File: src/rtl/joypad_pkg.sv
// Shared types and constants for the joypad responder.
// Build option: JOYPAD_TURBO_EN adds the I_turbo port and turbo counter.
package joypad_pkg;

    localparam int JOY_WIDTH = 8;

    localparam int BTN_A      = 0;
    localparam int BTN_B      = 1;
    localparam int BTN_SELECT = 2;
    localparam int BTN_START  = 3;
    localparam int BTN_UP     = 4;
    localparam int BTN_DOWN   = 5;
    localparam int BTN_LEFT   = 6;
    localparam int BTN_RIGHT  = 7;

    localparam logic [3:0] COUNT_MAX = 4'd8;

    typedef enum logic [1:0] {
        IDLE  = 2'd0,
        LOAD  = 2'd1,
        SHIFT = 2'd2,
        DRAIN = 2'd3
    } joy_state_t;

endpackage

File: src/rtl/joypad_responder_debounce.sv
// Per-button synchronizer chain followed by a consecutive-cycle debounce filter.
// A new level is accepted after 2^P_debounce_bits disagreeing cycles in a row.
module debounce #(
    parameter int P_sync_stages   = 2,
    parameter int P_debounce_bits = 10
) (
    input  logic I_clock,
    input  logic I_reset,
    input  logic I_raw,
    output logic O_stable
);

    logic [P_sync_stages-1:0]   r_sync;
    logic [P_debounce_bits-1:0] r_count;
    logic                       r_stable;
    logic                       w_synced;

    assign w_synced = r_sync[P_sync_stages-1];
    assign O_stable = r_stable;

    always_ff @(posedge I_clock or posedge I_reset) begin
        if (I_reset) begin
            r_sync <= '0;
        end else begin
            r_sync[0] <= I_raw;
            for (int i = 1; i < P_sync_stages; i++) begin
                r_sync[i] <= r_sync[i-1];
            end
        end
    end

    // Counter full on the last disagreeing cycle means 2^N cycles have elapsed
    always_ff @(posedge I_clock or posedge I_reset) begin
        if (I_reset) begin
            r_count  <= '0;
            r_stable <= 1'b0;
        end else if (w_synced == r_stable) begin
            r_count <= '0;
        end else if (&r_count) begin
            r_count  <= '0;
            r_stable <= w_synced;
        end else begin
            r_count <= r_count + 1'b1;
        end
    end

endmodule

File: src/rtl/joypad_responder.sv
// Console-facing joypad shift register: latch on strobe, serialise on shift clock.
// Build option: JOYPAD_TURBO_EN gates buttons A/B with a free-running turbo phase.
module joypad_responder
    import joypad_pkg::*;
#(
    parameter int P_sync_stages   = 2,
    parameter int P_debounce_bits = 10,
    parameter int P_turbo_bits    = 20
) (
    input  logic                 I_clock,
    input  logic                 I_reset,
    input  logic [JOY_WIDTH-1:0] I_buttons,
    input  logic                 I_strobe,
    input  logic                 I_shift_clock,
`ifdef JOYPAD_TURBO_EN
    input  logic [1:0]           I_turbo,
`endif
    output logic                 O_data,
    output logic                 O_done
);

    logic [JOY_WIDTH-1:0]     w_stable;
    logic [JOY_WIDTH-1:0]     w_load;
    logic [JOY_WIDTH-1:0]     w_shifted;
    logic [3:0]               w_count_inc;
    logic                     w_strobe;
    logic                     w_shclk;
    logic                     w_fall;

    logic [P_sync_stages-1:0] r_strobe_sync;
    logic [P_sync_stages-1:0] r_shclk_sync;
    logic                     r_shclk_q;

    joy_state_t               r_state;
    logic [JOY_WIDTH-1:0]     r_shift;
    logic [3:0]               r_count;
    logic                     r_data;
    logic                     r_done;

    for (genvar g = 0; g < JOY_WIDTH; g++) begin : g_btn
        debounce #(
            .P_sync_stages   (P_sync_stages),
            .P_debounce_bits (P_debounce_bits)
        ) u_debounce (
            .I_clock  (I_clock),
            .I_reset  (I_reset),
            .I_raw    (I_buttons[g]),
            .O_stable (w_stable[g])
        );
    end

    always_ff @(posedge I_clock or posedge I_reset) begin
        if (I_reset) begin
            r_strobe_sync <= '0;
            r_shclk_sync  <= '0;
            r_shclk_q     <= 1'b0;
        end else begin
            r_strobe_sync[0] <= I_strobe;
            r_shclk_sync[0]  <= I_shift_clock;
            for (int i = 1; i < P_sync_stages; i++) begin
                r_strobe_sync[i] <= r_strobe_sync[i-1];
                r_shclk_sync[i]  <= r_shclk_sync[i-1];
            end
            r_shclk_q <= w_shclk;
        end
    end

    assign w_strobe = r_strobe_sync[P_sync_stages-1];
    assign w_shclk  = r_shclk_sync[P_sync_stages-1];
    assign w_fall   = r_shclk_q & ~w_shclk;

`ifdef JOYPAD_TURBO_EN
    logic [P_turbo_bits-1:0] r_turbo;

    always_ff @(posedge I_clock or posedge I_reset) begin
        if (I_reset) begin
            r_turbo <= '0;
        end else begin
            r_turbo <= r_turbo + 1'b1;
        end
    end

    always_comb begin
        w_load = w_stable;
        if (I_turbo[0]) begin
            w_load[BTN_A] = w_stable[BTN_A] & r_turbo[P_turbo_bits-1];
        end
        if (I_turbo[1]) begin
            w_load[BTN_B] = w_stable[BTN_B] & r_turbo[P_turbo_bits-1];
        end
    end
`else
    assign w_load = w_stable;
`endif

    // Ones shift in from the top so an over-read returns "pressed"
    assign w_shifted   = {1'b1, r_shift[JOY_WIDTH-1:1]};
    assign w_count_inc = r_count + 4'd1;

    always_ff @(posedge I_clock or posedge I_reset) begin
        if (I_reset) begin
            r_state <= IDLE;
            r_shift <= '0;
            r_count <= '0;
            r_data  <= 1'b0;
            r_done  <= 1'b0;
        end else if (w_strobe) begin
            r_state <= LOAD;
            r_shift <= w_load;
            r_count <= '0;
            r_data  <= w_load[0];
            r_done  <= 1'b0;
        end else begin
            unique case (r_state)
                IDLE: begin
                    r_data <= 1'b0;
                    r_done <= 1'b0;
                end
                LOAD: begin
                    r_state <= SHIFT;
                    r_data  <= r_shift[0];
                    r_done  <= 1'b0;
                end
                SHIFT: begin
                    if (w_fall) begin
                        r_shift <= w_shifted;
                        r_count <= w_count_inc;
                        if (w_count_inc == COUNT_MAX) begin
                            r_state <= DRAIN;
                            r_data  <= 1'b1;
                            r_done  <= 1'b1;
                        end else begin
                            r_data <= w_shifted[0];
                        end
                    end
                end
                DRAIN: begin
                    r_data <= 1'b1;
                    r_done <= 1'b1;
                end
            endcase
        end
    end

    assign O_data = r_data;
    assign O_done = r_done;

endmodule
File: config.mk
export PLATFORM = ihp-sg13g2
export DESIGN_NAME = joypad_responder
export DESIGN_NICKNAME = d
export VERILOG_FILES = /design/src/rtl/joypad_pkg.sv /design/src/rtl/joypad_responder_debounce.sv /design/src/rtl/joypad_responder.sv
export SDC_FILE = /design/constraint.sdc
export NUM_CORES = 1
export LEC_CHECK = 0
export ABC_AREA = 1
export BUFFER_PORTS_ARGS = -buffer_cell sg13g2_buf_4
export CAP_MARGIN = 20
export CORE_ASPECT_RATIO = 1.25
export CORE_MARGIN = 20
export CORE_UTILIZATION = 55
export CTS_BUF_LIST = sg13g2_buf_8
export CTS_CLUSTER_SIZE = 6
export DETAILED_ROUTE_END_ITERATION = 16
export MAX_ROUTING_LAYER = Metal4
export PLACE_DENSITY_LB_ADDON = 0.05
export SLEW_MARGIN = 20
export SYNTH_ARGS = -nofsm -noshare
export SYNTH_HDL_FRONTEND = slang
export SYNTH_SLANG_ARGS = --single-unit
File: constraint.sdc
create_clock -name I_clock -period 2.8 [get_ports I_clock]
set_input_delay 0.56 -clock I_clock [delete_from_list [all_inputs] [get_ports I_clock]]
set_output_delay 0.56 -clock I_clock [all_outputs]
set_load 0.02 [all_outputs]
==> out/results.tsv, run 1 <==
stage	metric	value	unit
status	outcome	finished, violations left	
status	failing checks	max-fanout violations	
grt	vias in the first global route	3815	
drt	DRT Pass-1 Iters	4	
sta	clk_skew	10.02	ps
grt	grt ovf	0	
final_layout	# nets final	650	
clocking	cts repair resizes	0	
sta	max-fanout violation count	1	
final_layout	final cell count without fillers	639	
worst_setup_path	critical path class	in2async	
drt	drt total wl	12500	microns
floorplanning	core area	16890	sq um
sta	Fin. Hold Viols	0	
final_layout	fraction of final layout cells sized beyond drive strength 1	13.93	%
synth	Cells after Synth	546	
grt	Global Route Usage Sum	8.550	%
grt	antenna violations before repair	0	
placement	Placed Cells incl. Taps	587	
clocking	Reg clk slew, reported paths	20	ps
clocking	clock sink total	125	
synth	dominant cell type by area after synthesis	dfrbpq_1	
floorplanning	initial core utilization	56.51	%
clocking	H-Tree Depth	5	
sta	fin crit share	42.71	%
floorplanning	tapcell count	0	
final_layout	Filler cells	797	
synth	register area share after synthesis	64.15	%
drt	Starting DRT DRC Count	141	
floorplanning	Die Span X	157.8	microns
sta	Max Slew Vio Count	0	
worst_setup_path	Critical Path RT	2910	ps
floorplanning	Rows	38	
clocking	Setup Fix Bufs, Post-CTS	0	
drt	Routed Antenna Nets	0	
synth	mean area per synthesized cell	17.48	sq um
clocking	cts bufs inserted	49	
power_and_ir_drop	Leak Pwr	0.4340	uW
synth	Synth top area share	64.15	%
sta	WHS	190.1	ps
sta	Fin Setup TNS	0	ps
synth	synth unique cells	19	
min_path	Hold Path Class	reg2reg	
floorplanning	chip height	187.3	microns
sta	crit path time final	1196	ps
sta	fmax	0.8362	GHz
worst_setup_path	Critical Path End	g_btn[6].u_debounce.r_count[2]	
placement	port bufs	13	
worst_setup_path	crit end category	async pin	
sta	RSZ-0062 raised after global routing	false	
drt	detail-routed via count per cell	5.750	
power_and_ir_drop	Cell Pwr Density	399.8	nW/um^2
floorplanning	die footprint	29560	sq um
clocking	cts hold-fix bufs	0	
drt	# DRC	0	
worst_setup_path	type of origin of the critical path	input port	
grt	largest net degree at the start of global routing	17	
sta	slew margin rel.	90.48	%
synth	Mapped Nets	558	
worst_setup_path	reg-to-reg slack, setup	1660	ps
synth	synth top area cells	dfrbpq_1 (64%), nor3_1 (7.1%), nor2_1 (6.5%)	
synth	Synth Register Bits	125	
clocking	largest buffer count on any clock path	3	
worst_setup_path	R2R Path Start	r_shclk_q	
worst_setup_path	r2r worst-path depth	7	
job	max_cap viols	0	
placement	placer congestion estimate	0.5812	
drt	routed len/inst	19.57	microns
clocking	worst skew pair latency	300	ps
sta	Least-Margin Pin Slew	238.7	ps
floorplanning	I/O Pins	14	
worst_setup_path	crit path from	I_reset	
clocking	clk root buf	buf_8	
sta	setup violators final	0	
synth	Cell Area, Synth	9546	sq um
final_layout	antenna diode instance count	0	
drt	vias	3674	
clocking	CTS tree	done	
placement	post-DP HPWL	8890	microns
final_layout	Layout area overhead	16.40	%
synth	yosys warns	1	
grt	global-route wire length before repair	21690	microns
power_and_ir_drop	worst vdd ir	5.271	mV
worst_setup_path	CP arrival	1310	ps
worst_setup_path	RR Endpoint	r_shift[2]	
worst_setup_path	CP max FO	8	
## through the flow
stage | utilization (%) | power (uW) | worst slack (ps) | area, sq um
floorplan | - | 2578 | 936.5 | 9547
global placement | 58.84 | 2612 | 1298 | 9939
detailed placement | 58.84 | 2617 | 1274 | 9939
CTS | 65.78 | 4472 | 1584 | 11110
global route | 65.78 | 4576 | 1520 | 11110
finish | 65.78 | 4442 | 1604 | 11110
## worst min-delay path by stage
stage | startpoint | endpoint | depth (start not counted)
after detailed placement | g_btn[5].u_debounce.r_sync[0] | g_btn[5].u_debounce.r_sync[1] | 0
after floorplan | g_btn[0].u_debounce.r_sync[0] | g_btn[0].u_debounce.r_sync[1] | 0
final | g_btn[5].u_debounce.r_sync[0] | g_btn[5].u_debounce.r_sync[1] | 0
after global routing | g_btn[5].u_debounce.r_sync[0] | g_btn[5].u_debounce.r_sync[1] | 0
after CTS | g_btn[5].u_debounce.r_sync[0] | g_btn[5].u_debounce.r_sync[1] | 0
after global placement | g_btn[7].u_debounce.r_sync[0] | g_btn[7].u_debounce.r_sync[1] | 0
## synthesized netlist by cell type, drive strengths merged
master / number
inv: 98
nand2b: 8
nand3: 28
nand2: 58
and2: 1
dfrbpq: 125
a21oi: 3
nor2b: 11
nand4: 8
a22oi: 8
xor2: 7
nor3: 91
buf: 3
o21ai: 10
xnor2: 1
nor2: 86
## layout by cell type, fill, tap and decap left out, drive strengths merged
cell,n
o21ai,10
nand3,28
inv,101
and2,1
nor2,86
buf,93
nand2b,8
nand2,58
nor2b,11
a22oi,8
a21oi,3
nand4,8
nor3,91
xor2,7
dfrbpq,125
xnor2,1
## critical path, cell delays in order
cell,delay (ps)
buf_4,60
inv_2,70
buf_1,190
buf_1,190
buf_1,240
## kinds of logic (layout without fill, tap and decap cells)
logic type	after synthesis	in the layout	synth area share, %
AND/OR/NAND/NOR	291	291	26.67
flip-flops	125	125	64.15
buffers and inverters	101	194	5.817
AO/OA/AOI/OAI	21	21	2.145
XOR/XNOR	8	8	1.217
## report_power, final
group / internal (uW) / switching [uW]
Sequential: 2480 / 21.1
Clock: 1280 / 566
Combinational: 36.9 / 64.0
Total: 3790 / 651
## cell type report
class | count | area (sq um) | area share (%)
timing repair buffer | 44 | 413.7 | 3.723
multi-input combinational | 320 | 2867 | 25.80
clock inverter | 3 | 16.33 | 0.1470
clock buffer | 49 | 1156 | 10.40
inverter | 98 | 535.2 | 4.817
sequential | 125 | 6124 | 55.11
## registers in the layout (all words and copies together) (netlist names)
register                   cells
O_done                         1
r_strobe_sync                  2
g_btn.u_debounce.O_stable      8
g_btn.u_debounce.r_count      80
r_state                        2
r_shclk_q                      1
O_data                         1
r_count                        4
g_btn.u_debounce.r_sync       16
r_shclk_sync                   2
r_shift                        8
## metal layers
layer	vias up	routed length (microns)	share of wire, %	track usage (%)
Metal4	0	66	0.53	0
Metal2	1623	7493	60	16.40
Metal5	-	0	0	-
Metal1	2031	-	-	-
Metal3	20	4942	40	9.118
Note: power is estimated with default switching activity, not from simulation.
==> inputs of run 2 (changes only) <==
- ABC_AREA: 1 -> 0
- CORE_UTILIZATION: 55 -> 56
- clock period: 2.8 -> 1 ns (I/O delays scaled with it)
==> out/results.tsv, run 2 <==
stage	metric	value	unit
status	outcome	finished, violations left	
status	failing checks	max-fanout violations	
synth	yosys warns	1	
synth	post-synthesis compound-gate area fraction	0.3823	%
clocking	cts repair resizes	0	
clocking	CTS tree	done	
min_path	Hold Path Class	in2async	
clocking	clock sink total	125	
worst_setup_path	r2r worst-path depth	4	
final_layout	# nets final	575	
worst_setup_path	R2R Path Start	g_btn[4].u_debounce.r_count[2]	
synth	main combinational cell family by area after synthesis	simple AND/OR/NAND/NOR gates	
drt	Metal2 Routed Length	7039	microns
power_and_ir_drop	Cell Pwr Density	1085	nW/um^2
synth	Synth top area share	61.50	%
final_layout	Filler cells	776	
synth	Synth Register Bits	125	
grt	antenna violations before repair	0	
synth	Cells after Synth	466	
grt	grt ovf	0	
floorplanning	I/O Pins	14	
drt	Metal3 routed wirelength	4873	microns
power_and_ir_drop	Reg power frac	55.9	%
final_layout	Top reg by flops	g_btn.u_debounce.r_count	
floorplanning	tapcell count	0	
sta	max-fanout violation count	1	
sta	crit path time final	927.8	ps
clocking	largest buffer count on any clock path	3	
synth	register area share after synthesis	61.50	%
worst_setup_path	critical path class	reg2reg	
sta	fin crit share	92.78	%
worst_setup_path	Critical Path RT	1170	ps
floorplanning	chip height	189.1	microns
drt	# DRC	0	
drt	drt total wl	11950	microns
grt	largest net degree at the start of global routing	17	
sta	Least-Margin Pin Slew	219.0	ps
synth	mux contribution to synthesized area	4.009	%
sta	Fin. Hold Viols	0	
placement	placer congestion estimate	0.5938	
final_layout	Largest regs	g_btn.u_debounce.r_count (80), g_btn.u_debounce.r_sync (16)	
final_layout	Layout area overhead	15.36	%
floorplanning	core area	17100	sq um
sta	Fin Setup TNS	0	ps
floorplanning	Die Span X	159.3	microns
synth	ys flop type	dfrbpq_1	
synth	Mapped Nets	478	
synth	Cell Area, Synth	9957	sq um
sta	clk_skew	9.394	ps
power_and_ir_drop	Switching Fraction	14.76	%
floorplanning	die footprint	30120	sq um
worst_setup_path	CP arrival	1100	ps
worst_setup_path	CP max FO	4	
sta	RSZ-0062 raised after global routing	false	
sta	setup violators final	0	
synth	most common cell in the netlist	dfrbpq_1	
sta	Max Slew Vio Count	0	
power_and_ir_drop	Leak Pwr	0.4305	uW
final_layout	max reg flops	80	
drt	routed len/inst	21.18	microns
grt	Global Route Usage Sum	7.929	%
final_layout	fraction of final layout cells sized beyond drive strength 1	15.96	%
synth	simple-gate share of the synthesized area	17.06	%
worst_setup_path	RR Endpoint	g_btn[4].u_debounce.r_count[7]	
synth	mean area per synthesized cell	21.37	sq um
sta	slew margin rel.	91.27	%
drt	Starting DRT DRC Count	132	
final_layout	most common cell after layout, fill and taps aside	dfrbpq_1	
power_and_ir_drop	clock share of power	41.6	%
drt	DRT Pass-1 Iters	4	
drt	detail-routed via count per cell	5.803	
power_and_ir_drop	Comb pwr share	2.5	%
drt	Routed Antenna Nets	0	
placement	post-DP HPWL	8051	microns
floorplanning	Rows	38	
final_layout	commonest non-fill, non-tap cells in the layout	dfrbpq_1 (125), nor2_1 (87), buf_8 (51)	
synth	dominant cell type by area after synthesis	dfrbpq_1	
drt	WL Metal4	35	microns
placement	port bufs	13	
worst_setup_path	type of origin of the critical path	register	
power_and_ir_drop	cell internal pwr	10630	uW
synth	synth unique cells	25	
clocking	worst skew pair latency	300	ps
floorplanning	initial core utilization	58.23	%
synth	synth cell count leaders	dfrbpq_1 (125), nor2_1 (87), xor2_1 (45)	
drt	vias	3273	
synth	post-synthesis xor/xnor area fraction	12.24	%
grt	vias in the first global route	3500	
power_and_ir_drop	switching pwr	1840	uW
power_and_ir_drop	worst vdd ir	17.90	mV
sta	fmax	1.078	GHz
job	max_cap viols	0	
grt	global-route wire length before repair	20130	microns
final_layout	antenna diode instance count	0	
synth	synth top area cells	dfrbpq_1 (61%), xor2_1 (6.6%), nor2_1 (6.3%)	
worst_setup_path	crit end category	register	
clocking	clk root buf	buf_8	
worst_setup_path	reg-to-reg slack, setup	70	ps
clocking	cts bufs inserted	49	
clocking	H-Tree Depth	5	
power_and_ir_drop	power consumption	12470	uW
clocking	Reg clk slew, reported paths	20	ps
==> run 2: changes by cell type after synthesis, moves of 10 or more <==
cell / change
nor3_2: -16
buf_8: +13
xor2_1: +38
xnor2_1: +38
nor3_1: -65
nor2b_1: -11
mux2_1: +22
and4_1: +10
nand2_1: -30
nand4_1: +13
inv_1: -89
==> run 2: repair_timing <==
action | CTS | global route
setup buffers | 0 | 0
hold endpoints to repair | 10 | 0
endpoints found under the setup margin | 0 | 0
hold buffers | 10 | 0
==> run 2: power groups by stage <==
stage | registers (uW) | clock network (uW) | logic [uW]
after floorplan | 6990 | 0 | 218
after global placement | 7010 | 0 | 288
after detailed placement | 7010 | 0 | 296
after CTS | 6960 | 5250 | 323
after global routing | 6970 | 5500 | 352
final | 6960 | 5190 | 317
==> run 2: area by class of cell <==
type,count,area [sq um],share of cell area (%)
Clock buffer,49,1156,10.06
Clock inverter,3,16.33,0.1422
Inverter,9,54.43,0.4739
Multi-Input combinational cell,304,3355,29.21
Sequential cell,125,6124,53.31
Timing Repair Buffer,74,782.0,6.808
==> run 2: critical path, stage by stage (launching register included) <==
cell and delay, ps:
dfrbpq_1 210, and4_1 240, nand4_1 160, xor2_1 130, nor2_1 50
==> run 2: cells by family (layout without fill, tap and decap cells) <==
kind of cell	after synthesis	after routing
xor gates and xnor gates	84	84
and+or+nand+nor	194	194
DFF	125	125
muxes	22	22
buffers and inverters	37	135
AOI/OAI and AO/OA	4	4
==> run 2: layer usage <==
metal | global-route usage (%) | vias up | share of wire, %
Metal5 | - | - | 0
Metal4 | 0 | 0 | 0.29
Metal3 | 8.611 | 10 | 41
Metal2 | 14.96 | 1423 | 59
Metal1 | - | 1840 | -
==> run 2: worst max-delay path by stage <==
| stage | start | to | slack [ps] |
|---|---|---|---|
| finish | g_btn[4].u_debounce.r_count[2] | g_btn[4].u_debounce.r_count[7] | 70 |
| CTS | g_btn[7].u_debounce.r_count[0] | g_btn[7].u_debounce.r_count[6] | 70 |
| global placement | g_btn[7].u_debounce.r_count[1] | g_btn[7].u_debounce.r_count[6] | 100 |
| floorplan | I_reset | O_data | 50 |
| global route | g_btn[7].u_debounce.r_count[0] | g_btn[7].u_debounce.O_stable | 1 |
| detailed placement | I_reset | g_btn[3].u_debounce.r_count[5] | 50 |
==> run 2: through the flow <==
step	utilization, %	area [sq um]	hold slack, ps	cells	setup WS (ps)
after detailed placement	59.37	10150	185.0	502	45.17
after floorplan	-	9963	183.6	466	49.84
final	67.18	11490	140.2	564	72.22
after global placement	59.28	10140	184.5	500	103.4
after global routing	67.18	11490	124.4	564	1.138
after CTS	67.18	11490	133.2	564	70.93
==> inputs of run 3 (changes only) <==
- CORE_UTILIZATION: 56 -> 66
- clock period: 1 -> 1.15 ns (I/O delays scaled with it)
==> out/results.tsv, run 3 (synthesis gave the netlist of run 2 again) <==
stage	metric	value	unit
worst_setup_path	critical path class	reg2reg	
worst_setup_path	crit path from	r_state[1]	
sta	Fin Setup TNS	0	ps
clocking	Reg clk slew, reported paths	20	ps
sta	Least-Margin Pin Slew	284.8	ps
power_and_ir_drop	power consumption	10820	uW
min_path	HP Start	I_strobe	
grt	antenna violations before repair	0	
grt	largest net degree at the start of global routing	17	
clocking	CTS tree	done	
power_and_ir_drop	worst vdd ir	8.412	mV
final_layout	antenna diode instance count	0	
placement	placer congestion estimate	0.5957	
drt	routed len/inst	22.53	microns
clocking	clock sink total	125	
sta	fmax	0.9776	GHz
clocking	largest buffer count on any clock path	3	
clocking	Setup Fix Bufs, Post-CTS	0	
placement	port bufs	13	
floorplanning	core area	14480	sq um
final_layout	Filler cells	546	
drt	DRT Pass-1 Iters	4	
final_layout	Largest regs	g_btn.u_debounce.r_count (80), g_btn.u_debounce.r_sync (16)	
floorplanning	Rows	35	
grt	grt ovf	0	
placement	Placed Cells incl. Taps	485	
final_layout	max reg flops	80	
floorplanning	Die Span X	149.9	microns
drt	Starting DRT DRC Count	87	
worst_setup_path	CP max FO	6	
sta	crit path time final	1023	ps
clocking	clk root buf	buf_8	
drt	# DRC	0	
floorplanning	die footprint	26570	sq um
job	max_cap viols	0	
grt	global-route wire length before repair	20320	microns
drt	vias	3218	
worst_setup_path	crit end category	register	
worst_setup_path	type of origin of the critical path	register	
final_layout	most common cell after layout, fill and taps aside	dfrbpq_1	
sta	Max Slew Vio Count	0	
floorplanning	initial core utilization	68.77	%
power_and_ir_drop	Cell Pwr Density	965.9	nW/um^2
final_layout	Top reg by flops	g_btn.u_debounce.r_count	
worst_setup_path	CP arrival	1190	ps
final_layout	fraction of final layout cells sized beyond drive strength 1	16.33	%
power_and_ir_drop	Leak Pwr	0.2875	uW
sta	Fin. Hold Viols	0	
clocking	H-Tree Depth	5	
grt	vias in the first global route	3419	
placement	post-DP HPWL	8186	microns
final_layout	commonest non-fill, non-tap cells in the layout	dfrbpq_1 (125), nor2_1 (87), buf_8 (49)	
floorplanning	tapcell count	0	
final_layout	fin area	11210	sq um
drt	drt total wl	12140	microns
final_layout	Final Core Density	77.39	%
worst_setup_path	R2R Path Start	r_state[1]	
clocking	cts bufs inserted	49	
sta	clk_skew	12.76	ps
worst_setup_path	reg-to-reg slack, setup	130	ps
sta	slew margin rel.	88.64	%
min_path	Hold Path Class	in2reg	
final_layout	# nets final	550	
sta	setup violators final	0	
floorplanning	I/O Pins	14	
clocking	cts repair resizes	0	
status	outcome	finished, violations left	
sta	fin crit share	88.95	%
sta	RSZ-0062 raised after global routing	false	
floorplanning	chip height	177.3	microns
placement	Placed Area	10000	sq um
drt	Routed Antenna Nets	0	
clocking	worst skew pair latency	290	ps
status	failing checks	max-fanout violations	
final_layout	Layout area overhead	12.54	%
clocking	cts hold-fix bufs	0	
final_layout	final cell count without fillers	539	
drt	detail-routed via count per cell	5.970	
worst_setup_path	Critical Path RT	1310	ps
sta	max-fanout violation count	1	
grt	Global Route Usage Sum	9.118	%
[run 3: cell types whose count changed in the layout (fill, tap and decap cells not counted)]
cell | previous run | this run
buf_2 | 11 | 10
buf_4 | 14 | 15
buf_8 | 51 | 49
buf_1 | 37 | 22
dlygate4sd3_1 | 10 | 2
[run 3: worst max-delay path, stage by stage, from the launching register on]
cell      delay, ps
dfrbpq_1        230
nor2b_2         170
nand2_2         130
buf_4           120
mux2_1          130
mux2_1          110
[run 3: power by group]
| group | switching, uW | internal [uW] | total, uW |
|---|---|---|---|
| Clock | 1410 | 3110 | 4520 |
| Combinational | 128 | 105 | 233 |
| Sequential | 74.1 | 5990 | 6070 |
[run 3: path summary, 6_finish.rpt]
kind | to | cells past startpoint
min reg2reg | g_btn[6].u_debounce.r_sync[1] | 0
max reg2reg | r_shift[5] | 5
min | r_strobe_sync[0] | 1
max | r_shift[5] | 5
max in group asynchronous | g_btn[4].u_debounce.r_sync[1] | 4
min in group asynchronous | g_btn[1].u_debounce.r_count[5] | 2
[run 3: final cells by class]
class                   count  area (sq um)  area share, %
clock inverters             3         16.33         0.1457
flip-flops and latches    125          6124          54.65
multi-input cells         304          3355          29.94
clock buffers              49          1156          10.31
repair buffers             49         500.8          4.469
inverters                   9         54.43         0.4858
[run 3: metrics by stage]
stage | worst slack (ps) | hold WS [ps]
after floorplan | 169.8 | 183.6
after global placement | 191.1 | 184.2
after detailed placement | 146.5 | 184.2
after CTS | 136.3 | 11.32
after global routing | 77.85 | 0.2268
final | 127.1 | 29.19
[run 3: routing by layer]
layer	vias up	wire, microns	GRT usage (%)
Metal1	1781	-	-
Metal2	1408	7554	18.35
Metal3	29	4489	9.026
Metal4	0	100	0
Metal5	-	0	-
